$ cat config.mk
export PLATFORM = ihp-sg13g2
export DESIGN_NAME = spipoti_rx
export DESIGN_NICKNAME = d
export VERILOG_FILES = /design/src/rtl/spipoti_rx_pkg.sv /design/src/rtl/spipoti_rx_sync_edge.sv /design/src/rtl/spipoti_rx.sv
export SDC_FILE = /design/constraint.sdc
export NUM_CORES = 1
export LEC_CHECK = 0
export ABC_AREA = 0
export BUFFER_PORTS_ARGS = -buffer_cell sg13g2_buf_4
export CORE_MARGIN = 20
export CORE_UTILIZATION = 62
export CTS_CLUSTER_SIZE = 7
export DETAILED_ROUTE_END_ITERATION = 12
export PLACE_DENSITY = 0.87
export SLEW_MARGIN = 30
export SYNTH_ARGS = -nofsm -noshare
export SYNTH_HDL_FRONTEND = slang
export SYNTH_SLANG_ARGS = --single-unit
$ cat constraint.sdc
create_clock -name clk -period 1.8 [get_ports clk]
set_input_delay 0.18 -clock clk [delete_from_list [all_inputs] [get_ports clk]]
set_output_delay 0.18 -clock clk [all_outputs]
set_load 0.03 [all_outputs]
$ cat src/rtl/spipoti_rx_pkg.sv
// Shared types and helpers for the digipot SPI target receiver.
// Provides the FSM state encoding, the default accepted command and the frame length rule.
package spipoti_pkg;

   typedef enum logic [1:0] {
      ST_IDLE  = 2'd0,
      ST_SHIFT = 2'd1,
      ST_DONE  = 2'd2
   } state_t;

   localparam logic [7:0] DEFAULT_CMD = 8'd0;

   function automatic int frame_len(input int width);
      return 8 + width;
   endfunction

endpackage

$ cat src/rtl/spipoti_rx_sync_edge.sv
// Multi-flop synchroniser for one asynchronous pin, with a history flop for edge detection.
// Flops clear to 0 so a pin already high at reset release only produces a harmless rise.
module spipoti_sync_edge #(
   parameter int STAGES = 2
) (
   input  logic clk,
   input  logic rst,
   input  logic din,
   output logic lvl,
   output logic rise,
   output logic fall
);

   logic [STAGES-1:0] sync_r;
   logic              prev_r;

   // synchroniser chain plus previous-sample flop
   always_ff @(posedge clk) begin
      if (rst) begin
         sync_r <= {STAGES{1'b0}};
         prev_r <= 1'b0;
      end else begin
         sync_r <= {sync_r[STAGES-2:0], din};
         prev_r <= sync_r[STAGES-1];
      end
   end

   assign lvl  = sync_r[STAGES-1];
   assign rise = sync_r[STAGES-1] & ~prev_r;
   assign fall = ~sync_r[STAGES-1] & prev_r;

endmodule

$ cat src/rtl/spipoti_rx.sv
// SPI target for the digipot command+value write frame; oversamples the SPI pins on clk.
// Optional readback of {last_cmd, value} on miso when SPIPOTI_RX_MISO_EN is defined.
module spipoti_rx
   import spipoti_pkg::*;
#(
   parameter int               WIDTH       = 8,
   parameter logic [7:0]       CMD         = DEFAULT_CMD,
   parameter int               SYNC_STAGES = 2,
   parameter logic [WIDTH-1:0] RESET_VALUE = {WIDTH{1'b0}}
) (
   input  logic             clk,
   input  logic             rst,
   input  logic             sclk,
   input  logic             mosi,
   input  logic             sel,
   output logic             miso,
   output logic [WIDTH-1:0] value,
   output logic [7:0]       last_cmd,
   output logic             valid,
   output logic             cmd_err,
   output logic             frame_err
);

   localparam int FRAME = frame_len(WIDTH);
   localparam int CW    = $clog2(FRAME + 2);
   localparam logic [CW-1:0] CNT_FRAME = CW'(FRAME);
   localparam logic [CW-1:0] CNT_SAT   = CW'(FRAME + 1);
   localparam logic [CW-1:0] CNT_ONE   = CW'(1);

   state_t           state_r;
   logic [CW-1:0]    bit_cnt_r;
   logic [FRAME-1:0] shift_r;

   logic sclk_lvl_s, sclk_rise_s, sclk_fall_s;
   logic mosi_lvl_s, mosi_rise_s, mosi_fall_s;
   logic sel_lvl_s, sel_rise_s, sel_fall_s;
   logic unused_s;

   spipoti_sync_edge #(.STAGES(SYNC_STAGES)) u_sync_sclk (
      .clk(clk), .rst(rst), .din(sclk), .lvl(sclk_lvl_s), .rise(sclk_rise_s), .fall(sclk_fall_s)
   );
   spipoti_sync_edge #(.STAGES(SYNC_STAGES)) u_sync_mosi (
      .clk(clk), .rst(rst), .din(mosi), .lvl(mosi_lvl_s), .rise(mosi_rise_s), .fall(mosi_fall_s)
   );
   spipoti_sync_edge #(.STAGES(SYNC_STAGES)) u_sync_sel (
      .clk(clk), .rst(rst), .din(sel), .lvl(sel_lvl_s), .rise(sel_rise_s), .fall(sel_fall_s)
   );

   assign unused_s = ^{sclk_lvl_s, sclk_fall_s, mosi_rise_s, mosi_fall_s};

   // frame FSM: sel_rise wins over a coincident sclk_rise, so that edge is never counted
   always_ff @(posedge clk) begin
      if (rst) begin
         state_r   <= ST_IDLE;
         bit_cnt_r <= {CW{1'b0}};
         shift_r   <= {FRAME{1'b0}};
         value     <= RESET_VALUE;
         last_cmd  <= 8'd0;
         valid     <= 1'b0;
         cmd_err   <= 1'b0;
         frame_err <= 1'b0;
      end else begin
         valid     <= 1'b0;
         cmd_err   <= 1'b0;
         frame_err <= 1'b0;
         case (state_r)
            ST_IDLE: begin
               if (sel_fall_s) begin
                  bit_cnt_r <= {CW{1'b0}};
                  shift_r   <= {FRAME{1'b0}};
                  state_r   <= ST_SHIFT;
               end
            end
            ST_SHIFT: begin
               if (sel_rise_s) begin
                  state_r <= ST_DONE;
               end else if (sclk_rise_s && !sel_lvl_s) begin
                  shift_r <= {shift_r[FRAME-2:0], mosi_lvl_s};
                  if (bit_cnt_r != CNT_SAT) begin
                     bit_cnt_r <= bit_cnt_r + CNT_ONE;
                  end
               end
            end
            ST_DONE: begin
               if (bit_cnt_r != CNT_FRAME) begin
                  frame_err <= 1'b1;
               end else begin
                  last_cmd <= shift_r[FRAME-1:WIDTH];
                  if (shift_r[FRAME-1:WIDTH] == CMD) begin
                     value <= shift_r[WIDTH-1:0];
                     valid <= 1'b1;
                  end else begin
                     cmd_err <= 1'b1;
                  end
               end
               state_r <= ST_IDLE;
            end
            default: state_r <= ST_IDLE;
         endcase
      end
   end

`ifdef SPIPOTI_RX_MISO_EN
   logic [FRAME-1:0] out_r;

   // readback register: snapshot of the previous state, shifted after each sampled bit
   always_ff @(posedge clk) begin
      if (rst) begin
         out_r <= {FRAME{1'b0}};
         miso  <= 1'b0;
      end else begin
         if (sel_fall_s) begin
            out_r <= {last_cmd, value};
         end else if (sclk_rise_s && !sel_lvl_s && state_r == ST_SHIFT) begin
            out_r <= {out_r[FRAME-2:0], 1'b0};
         end
         miso <= out_r[FRAME-1] & ~sel_lvl_s;
      end
   end
`else
   // no readback path: miso held low
   always_ff @(posedge clk) begin
      miso <= 1'b0;
   end
`endif

endmodule

==> impl_metrics.json, run 1 <==
{
  "core_sq_um": 6100,
  "num_rows": 20,
  "cts_setup_buffers": 0,
  "most-common-layout-cells": "dfrbpq_1, tiehi, nand2_1, buf_4, nor2b_1",
  "ant_nets": 0,
  "vdd_drop_max_mv": 2.21,
  "multi_input_area_sq_um": 1480,
  "drt-wirelength-per-cell_um": 19.6,
  "maxCapViolCount": 0,
  "drt_iter0_drc": 91,
  "dieArea_sq_um": 14600,
  "portBuffers": 23,
  "area_growth_pct": 21.6,
  "htreeDepth": 3,
  "finalSetupTns_ns": 0,
  "cts_tree": "built",
  "mappedNetlistArea_sq_um": 4050,
  "cp-start-kind": "flip-flop",
  "p_leak_uw": 0.0995,
  "overflow": 0,
  "final_cells": 313,
  "ys_warn_count": 1,
  "finalHoldViolations": 0,
  "endpoint": "value[4]",
  "grtUsageTotal_pct": 6.43,
  "cp_max_fo": 8,
  "regArea_sq_um": 2450,
  "cp_cell_sequence": "nand2b_2 -> or4_1 -> nor2_2 -> mux2_1",
  "grt_setup_unrepaired": "false",
  "grt_pass1_wl_um": 10400,
  "slew_headroom_pct": 89.0,
  "die_w_um": 121,
  "yosysSeqAreaShare_pct": 60.5,
  "skew_ns": 0.00583,
  "final_nets": 314,
  "io_pins": 25,
  "routed_via_density": 5.27,
  "grt_max_degree": 9,
  "total_power_uw": 1990,
  "ys_types": 28,
  "ys_seq_elements": 50,
  "cp-startpoint": "bit_cnt_r[2]",
  "cts.clk_slew.worst_paths_ns": 0.05,
  "r2r_cells": 4,
  "drc": 0,
  "r2r_start": "bit_cnt_r[2]",
  "crit_arrival_ns": 1.33,
  "cts.sinks": 50,
  "ctsResizeCount": 0,
  "finalCritPeriodShare_pct": 67.5,
  "fmax_ghz": 0.824,
  "r2r_slack_ns": 0.59,
  "worstSkewPairLatency_ns": 0.23,
  "min_path_type": "input pin to flip-flop",
  "die-height_um": 121,
  "end_kind": "flip-flop",
  "outcome": "finished, final reports clean",
  "tightest_slew_ns": 0.276,
  "timing_worst_setup_path_type": "flip-flop to flip-flop",
  "cts_buffer_depth": 2,
  "start_util_pct": 66.4,
  "dp_cells": 298,
  "taps": 0,
  "crit_path_top_delay_cell": "or4_1",
  "setup_violations": 0,
  "diodes": 0,
  "antenna_found_initial": 0,
  "fillCellCount": 244,
  "vias": 1650,
  "cts_root_buffer": "buf_4",
  "min_period_ns": 1.21,
  "gp_congestion": 0.477,
  "grt_pass1_vias": 1754,
  "p_per_area_nw_per_um2": 405,
  "wl_um": 6120,
  "final_core_util_pct": 80.7,
  "drv_fanout": 0,
  "r2r_end": "value[4]",
  "required_ns": 1.91,
  "postSynthCellCount": 223,
  "cts_inserted_buffers": 9,
  "firstDrtPassIters": 4,
  "dp_hpwl_um": 4620,
  "synth.avg_cell_area_sq_um": 18.2,
  "hold_buffers": 0,
  "critPathMaxStageDelay_ns": 0.26,
  "slew_violations": 0,
  "drive_gt1_share_pct": 11.8
}
-- worst min path at each step --
stage                                startpoint                    end  slack (ns)  depth (start not counted)
after global routing                       mosi  u_sync_mosi.sync_r[0]        0.08                          2
after CTS                                  mosi  u_sync_mosi.sync_r[0]        0.09                          2
after global placement    u_sync_mosi.sync_r[0]  u_sync_mosi.sync_r[1]        0.25                          1
after detailed placement  u_sync_mosi.sync_r[0]  u_sync_mosi.sync_r[1]        0.25                          1
final                                      mosi  u_sync_mosi.sync_r[0]         0.1                          2
after floorplan           u_sync_mosi.sync_r[0]  u_sync_mosi.sync_r[1]        0.25                          1
-- critical path, delay by kind of cell (launching register included) --
kind	cells	cell delay, ns
and+or+nand+nor	3	0.67
DFF	1	0.21
muxes	1	0.23
-- cell type report --
type | instances | area share, %
sequential | 50 | 49.8
clock inverter | 6 | 0.663
clock buffer | 9 | 2.65
tie | 51 | 7.52
multi-input combinational | 157 | 30.0
inverter | 2 | 0.221
timing repair buffer | 38 | 9.14
-- cells by family (layout without fill, tap and decap cells) --
kind of cell / Yosys count / after routing / share of synthesized area (%)
DFF: 50 / 50 / 60.5
muxes: 8 / 8 / 3.59
buffers and inverters: 14 / 55 / 2.60
other: 2 / 51 / 0.359
AOI/OAI and AO/OA: 39 / 39 / 9.05
and+or+nand+nor: 110 / 110 / 23.9
-- cells in the mapped netlist (all sizes together) --
library cell  number  share of area [%]
and2               1               0.22
nor4               5                1.6
a21oi             24                5.5
a21o               2               0.63
mux2               8                3.6
nand3b             2               0.63
nand2             42                7.5
or4                1               0.36
nand4              1               0.27
nor2               3               0.63
nor2b             27                6.1
o21ai             13                2.9
nand2b             6                1.5
inv                2               0.27
tiehi              1               0.18
buf               12                2.3
dfrbpq            50                 61
and3               1               0.31
nand3             11                2.5
tielo              1               0.18
nor3               6                1.3
or3                1               0.31
or2                3               0.67
-- through the flow --
| stage | setup WS, ns | cell area [sq um] | hold WS, ns |
|---|---|---|---|
| floorplan | 0.703 | 4400 | 0.246 |
| global placement | 0.647 | 4760 | 0.248 |
| detailed placement | 0.594 | 4760 | 0.251 |
| CTS | 0.587 | 4920 | 0.0928 |
| global route | 0.519 | 4920 | 0.0822 |
| finish | 0.586 | 4920 | 0.0992 |
-- report_power, final --
group          total (uW)  internal (uW)  switching (uW)
clock                 433            194             239
combinational        51.0           15.1            35.8
sequential           1510           1500            2.89
total                1990           1710             278
-- per-layer routing --
metal	up-vias	GRT usage, %	wire length (um)
Metal4	0	0	73
Metal3	24	9.43	2500
Metal5	-	0	0
Metal2	708	17.3	3550
Metal1	918	-	-
-- registers in the layout (all words and copies together), names as in the netlist --
register	cells
cmd_err	1
u_sync_sel.sync_r	2
u_sync_sclk.prev_r	1
shift_r	16
last_cmd	8
value	8
state_r	2
u_sync_sel.prev_r	1
valid	1
u_sync_mosi.sync_r	2
frame_err	1
u_sync_sclk.sync_r	2
bit_cnt_r	5
(Power assumes the default switching activity.)
==> run 2: changes to the inputs <==
--- a/config.mk
+++ b/config.mk
@@ -8,10 +8,10 @@
 export ABC_AREA = 0
 export BUFFER_PORTS_ARGS = -buffer_cell sg13g2_buf_4
 export CORE_MARGIN = 20
-export CORE_UTILIZATION = 62
+export CORE_UTILIZATION = 52
 export CTS_CLUSTER_SIZE = 7
 export DETAILED_ROUTE_END_ITERATION = 12
-export PLACE_DENSITY = 0.87
+export PLACE_DENSITY = 0.77
 export SLEW_MARGIN = 30
 export SYNTH_ARGS = -nofsm -noshare
 export SYNTH_HDL_FRONTEND = slang
==> constraint.sdc (replaced) <==
create_clock -name clk -period 1.04 [get_ports clk]
set_input_delay 0.104 -clock clk [delete_from_list [all_inputs] [get_ports clk]]
set_output_delay 0.104 -clock clk [all_outputs]
set_load 0.03 [all_outputs]
==> run 2 against run 1 <==
Combinational power grew 96%; first-iteration DRC count fell by 5.5%; critical path depth is 1 higher; core utilization decreased by 9.4 points; sequential share of layout area decreased by 2.7 points; via count rose by 3.5%; cell count up 9.3%; global-route usage decreased by 1.0 points; worst setup slack worse by 0.56 ns; clock power increased by 73%; design area is 5.9% higher; critical endpoint is now value[3].
==> impl_metrics.json, run 2 (same netlist as run 1, synthesis figures left out) <==
{
  "wl_metal4_um": 96,
  "crit_path_top_delay_cell": "or4_1",
  "cp_cell_sequence": "nand2b_1 -> or4_1 -> nor2_2 -> buf_8 -> mux2_1",
  "fmax_ghz": 0.987,
  "finalHoldViolations": 0,
  "firstDrtPassIters": 4,
  "vdd_drop_max_mv": 11.7,
  "place_area_sq_um": 4980,
  "cts_root_buffer": "buf_4",
  "finalCritPeriodShare_pct": 97.4,
  "final_nets": 343,
  "overflow": 0,
  "dp_hpwl_um": 4730,
  "reg_top3": "shift_r x16, last_cmd x8, value x8",
  "grt_max_degree": 9,
  "critPathMaxStageDelay_ns": 0.25,
  "ant_nets": 0,
  "slew_violations": 0,
  "antenna_found_initial": 0,
  "final_common_cell": "tiehi",
  "total_power_uw": 3460,
  "gp_congestion": 0.485,
  "cts_inserted_buffers": 9,
  "core_sq_um": 7300,
  "required_ns": 1.16,
  "grt_setup_unrepaired": "true",
  "grt_pass1_vias": 1701,
  "io_pins": 25,
  "final_cells": 342,
  "min_period_ns": 1.01,
  "final_cell_area_sq_um": 5210,
  "cp_max_fo": 8,
  "wirelength_metal2_um": 3470,
  "cts.sinks": 50,
  "crit_arrival_ns": 1.13,
  "cp-start-kind": "flip-flop",
  "cts.clk_slew.worst_paths_ns": 0.05,
  "top_register": "shift_r",
  "slew_headroom_pct": 93.4,
  "num_rows": 22,
  "setup_violations": 0,
  "end_kind": "flip-flop",
  "routed_via_density": 4.99,
  "p_per_area_nw_per_um2": 664,
  "drc": 0,
  "grtUsageTotal_pct": 5.43,
  "worstSkewPairLatency_ns": 0.23,
  "wl_um": 6100,
  "vias": 1707,
  "taps": 0,
  "portBuffers": 23,
  "area_growth_pct": 28.8,
  "start_util_pct": 55.4,
  "cts_buffer_depth": 2,
  "outcome": "finished, final reports clean",
  "cts_tree": "built",
  "dieArea_sq_um": 16400,
  "maxCapViolCount": 0,
  "skew_ns": 0.00475,
  "die-height_um": 128,
  "largest_reg_flops": 16,
  "drt-wirelength-per-cell_um": 17.8,
  "min_path_type": "input pin to flip-flop",
  "most-common-layout-cells": "tiehi, dfrbpq_1, nand2_1, buf_1, buf_4",
  "die_w_um": 128,
  "grt_pass1_wl_um": 9940,
  "drive_gt1_share_pct": 13.7,
  "dp_cells": 320,
  "tightest_slew_ns": 0.164,
  "p_leak_uw": 0.155,
  "drt_iter0_drc": 86,
  "cp.buffers_inverters": 1,
  "timing_worst_setup_path_type": "flip-flop to flip-flop",
  "drv_fanout": 0,
  "htreeDepth": 3,
  "dr_wl_metal3_um": 2530,
  "crit_family": "simple AND/OR/NAND/NOR gates",
  "diodes": 0
}
## run 2: changes by cell type in the layout (fill, tap and decap cells not counted), sizes merged
cell         change
dlygate4sd3      +1
buf             +28
## run 2: repair_timing
action	in CTS	in global routing
resized for setup	0	4
endpoints found under the setup margin	2	30
hold buffers	0	1
setup buffers	1	5
hold endpoints to repair	0	1
pin swaps	1	7
## run 2: stage by stage
step / util [%] / setup WS, ns / setup TNS (ns) / hold slack [ns]
6_report: 71.4 / 0.0272 / 0 / 0.0215
2_1_floorplan: - / -0.0567 / -0.454 / 0.194
5_1_grt: 71.4 / -0.0537 / -0.288 / 0.00159
4_1_cts: 70.5 / 0.00371 / 0 / 0.0122
3_3_place_gp: 68.2 / 0.0549 / 0 / 0.249
3_5_place_dp: 68.2 / 0.0133 / 0 / 0.254
## run 2: area by class of cell
cell class	count	area (sq um)
clock buffers	9	131
clock inverters	6	32.7
multi-input cells	157	1480
tie cells	51	370
flip-flops and latches	50	2450
fillers	359	2090
repair buffers	67	735
inverters	2	10.9
## run 2: power breakdown
group          internal (uW)  switching, uW  total (uW)
clock network            336            414         750
registers               2610           3.30        2610
logic                   36.6           63.6         100
## run 2: path summary, 6_finish.rpt
check	start	to	slack, ns	cells past startpoint
hold reg to reg	u_sync_sel.sync_r[0]	u_sync_sel.sync_r[1]	0.26	1
hold / removal	sclk	u_sync_sclk.sync_r[0]	0.02	2
setup reg to reg	state_r[0]	value[3]	0.03	5
setup / recovery	state_r[0]	value[3]	0.03	5
## run 2: layer usage
layer / vias up / GRT usage (%) / part of all wire (%)
Metal5: - / 0 / 0
Metal4: 0 / 0 / 1.6
Metal3: 27 / 8.03 / 41
Metal2: 701 / 14.5 / 57
Metal1: 979 / - / -
==> run 3: changes to the inputs <==
--- a/config.mk
+++ b/config.mk
@@ -5,12 +5,11 @@
 export SDC_FILE = /design/constraint.sdc
 export NUM_CORES = 1
 export LEC_CHECK = 0
-export ABC_AREA = 0
-export BUFFER_PORTS_ARGS = -buffer_cell sg13g2_buf_4
 export CORE_MARGIN = 20
-export CORE_UTILIZATION = 52
+export CORE_UTILIZATION = 55
 export CTS_CLUSTER_SIZE = 7
 export DETAILED_ROUTE_END_ITERATION = 12
+export DONT_BUFFER_PORTS = 1
 export PLACE_DENSITY = 0.77
 export SLEW_MARGIN = 30
 export SYNTH_ARGS = -nofsm -noshare
==> constraint.sdc (replaced) <==
create_clock -name clk -period 0.8 [get_ports clk]
set_input_delay 0.08 -clock clk [delete_from_list [all_inputs] [get_ports clk]]
set_output_delay 0.08 -clock clk [all_outputs]
set_load 0.03 [all_outputs]
==> run 3 against run 2 <==
The run now ends with hold timing, setup timing unresolved; critical path depth rose by 2; clock-buffer cell count rose by 1; clock power up 33%; critical endpoint is now shift_r[14].
==> impl_metrics.json, run 3 (same netlist as run 1, synthesis figures left out) <==
{
  "final_cells": 349,
  "top_register": "shift_r",
  "grt_pass1_wl_um": 10900,
  "p_per_area_nw_per_um2": 821,
  "largest_reg_flops": 16,
  "grt_use_metal3_pct": 8.80,
  "antenna_found_initial": 0,
  "cp_max_fo": 8,
  "reg_top3": "shift_r x16, last_cmd x8, value x8",
  "dp_cells": 323,
  "end_kind": "flip-flop",
  "cts.sinks": 50,
  "drc": 0,
  "dieArea_sq_um": 15800,
  "firstDrtPassIters": 4,
  "htreeDepth": 3,
  "cp-startpoint": "state_r[0]",
  "min_to": "u_sync_sel.sync_r[1]",
  "cp-start-kind": "flip-flop",
  "drt-wirelength-per-cell_um": 20.6,
  "place_area_sq_um": 4910,
  "die-height_um": 126,
  "regArea_sq_um": 2460,
  "ant_nets": 0,
  "min_path_type": "input pin to flip-flop",
  "portBuffers": 0,
  "r2r_start": "state_r[0]",
  "final_nets": 349,
  "num_rows": 21,
  "drt_iter0_drc": 72,
  "taps": 0,
  "setup_slack_ns": -0.253,
  "final_core_util_pct": 81.7,
  "vdd_drop_max_mv": 11.0,
  "outcome": "complete, but fails checks",
  "worstSkewPairLatency_ns": 0.23,
  "cts_root_buffer": "buf_4",
  "slew_headroom_pct": 92.6,
  "required_ns": 0.89,
  "most-common-layout-cells": "tiehi, dfrbpq_1, buf_1, nor2b_1, nand2_1",
  "final_cell_area_sq_um": 5540,
  "setup_violations": 39,
  "vias": 1795,
  "diodes": 0,
  "drv_fanout": 0,
  "slew_violations": 0,
  "cts_inserted_buffers": 9,
  "wl_um": 7200,
  "r2r_slack_ns": -0.25,
  "grtUsageTotal_pct": 6.12,
  "p_leak_uw": 0.120,
  "crit_arrival_ns": 1.15,
  "area_growth_pct": 36.8,
  "overflow": 0,
  "timing_worst_setup_path_type": "flip-flop to flip-flop",
  "final_common_cell": "tiehi",
  "routed_via_density": 5.14,
  "holdPathStages": 1,
  "core_sq_um": 6780,
  "gp_congestion": 0.473,
  "use_metal4_pct": 0,
  "metal2_usage_pct": 16.7,
  "worst_hold_slack_ns": -0.0890,
  "tightest_slew_ns": 0.185,
  "grt_pass1_vias": 1806,
  "grt-busiest-layer": "Metal2",
  "grt_max_degree": 49,
  "fmax_ghz": 0.949,
  "violations": "hold timing, setup timing",
  "hold_buffers": 6,
  "r2r_end": "shift_r[14]",
  "die_w_um": 126,
  "finalHoldViolations": 26,
  "grt_setup_unrepaired": "true",
  "finalCritPeriodShare_pct": 132,
  "multi_input_area_sq_um": 1570,
  "cts_buffer_depth": 2,
  "cts.clk_slew.worst_paths_ns": 0.05,
  "total_power_uw": 4550,
  "fillCellCount": 242,
  "maxCapViolCount": 0,
  "io_pins": 25,
  "cts_tree": "built",
  "skew_ns": 0.00754,
  "min_period_ns": 1.05,
  "r2r_cells": 7,
  "drive_gt1_share_pct": 19.5,
  "min_from": "rst",
  "finalSetupTns_ns": -7.00,
  "start_util_pct": 59.7,
  "dp_hpwl_um": 4610
}
==> run 3: changes by cell type in the layout (fill, tap and decap cells not counted), sizes merged <==
| cell | before | now |
|---|---|---|
| buf | 75 | 79 |
| dlygate4sd3 | 1 | 4 |
==> run 3: worst max path at each step <==
stage	endpoint	cells after the start
detailed placement	shift_r[14]	7
finish	shift_r[14]	7
global placement	value[0]	5
CTS	shift_r[14]	7
global route	shift_r[9]	7
floorplan	value[1]	5
==> run 3: repair_timing <==
action | 4_1_cts | 5_1_grt
pin swaps | 3 | 14
endpoints found under the hold margin | 30 | 26
endpoints found under the setup margin | 39 | 42
gates cloned | 0 | 0
resized for setup | 26 | 24
setup buffers | 4 | 2
==> run 3: power breakdown <==
group	switching, uW	internal [uW]
logic	77.9	75.9
clock network	553	452
registers	4.03	3390
==> run 3: layout make-up <==
type / instances / area share, %
clock buffers: 10 / 2.49
clock inverters: 6 / 0.590
inverters: 2 / 0.197
multi-input cells: 157 / 28.4
flip-flops and latches: 50 / 44.3
tie cells: 51 / 6.68
repair buffers: 73 / 17.3
==> run 3: routing by layer <==
layer   vias to the layer above  part of all wire, %  wire length, um
Metal1                      985                    -                -
Metal2                      771                   57             4120
Metal3                       39                   39             2810
Metal4                        0                  3.7              268
Metal5                        -                    0                0
==> run 3: per-stage QoR <==
| stage | hold WS [ns] | worst slack (ns) |
|---|---|---|
| after global routing | -0.0950 | -0.301 |
| after CTS | -0.0899 | -0.202 |
| after global placement | 0.153 | -0.140 |
| after floorplan | 0.170 | -0.296 |
| after detailed placement | 0.156 | -0.191 |
| final | -0.0890 | -0.253 |
==> run 3: critical path, cell delays in order (launching register included) <==
cell and delay, ns:
dfrbpq_2 0.20, buf_8 0.07, nand3b_1 0.12, buf_2 0.12
a21oi_2 0.11, buf_8 0.11, nand3_1 0.09, a21oi_1 0.10
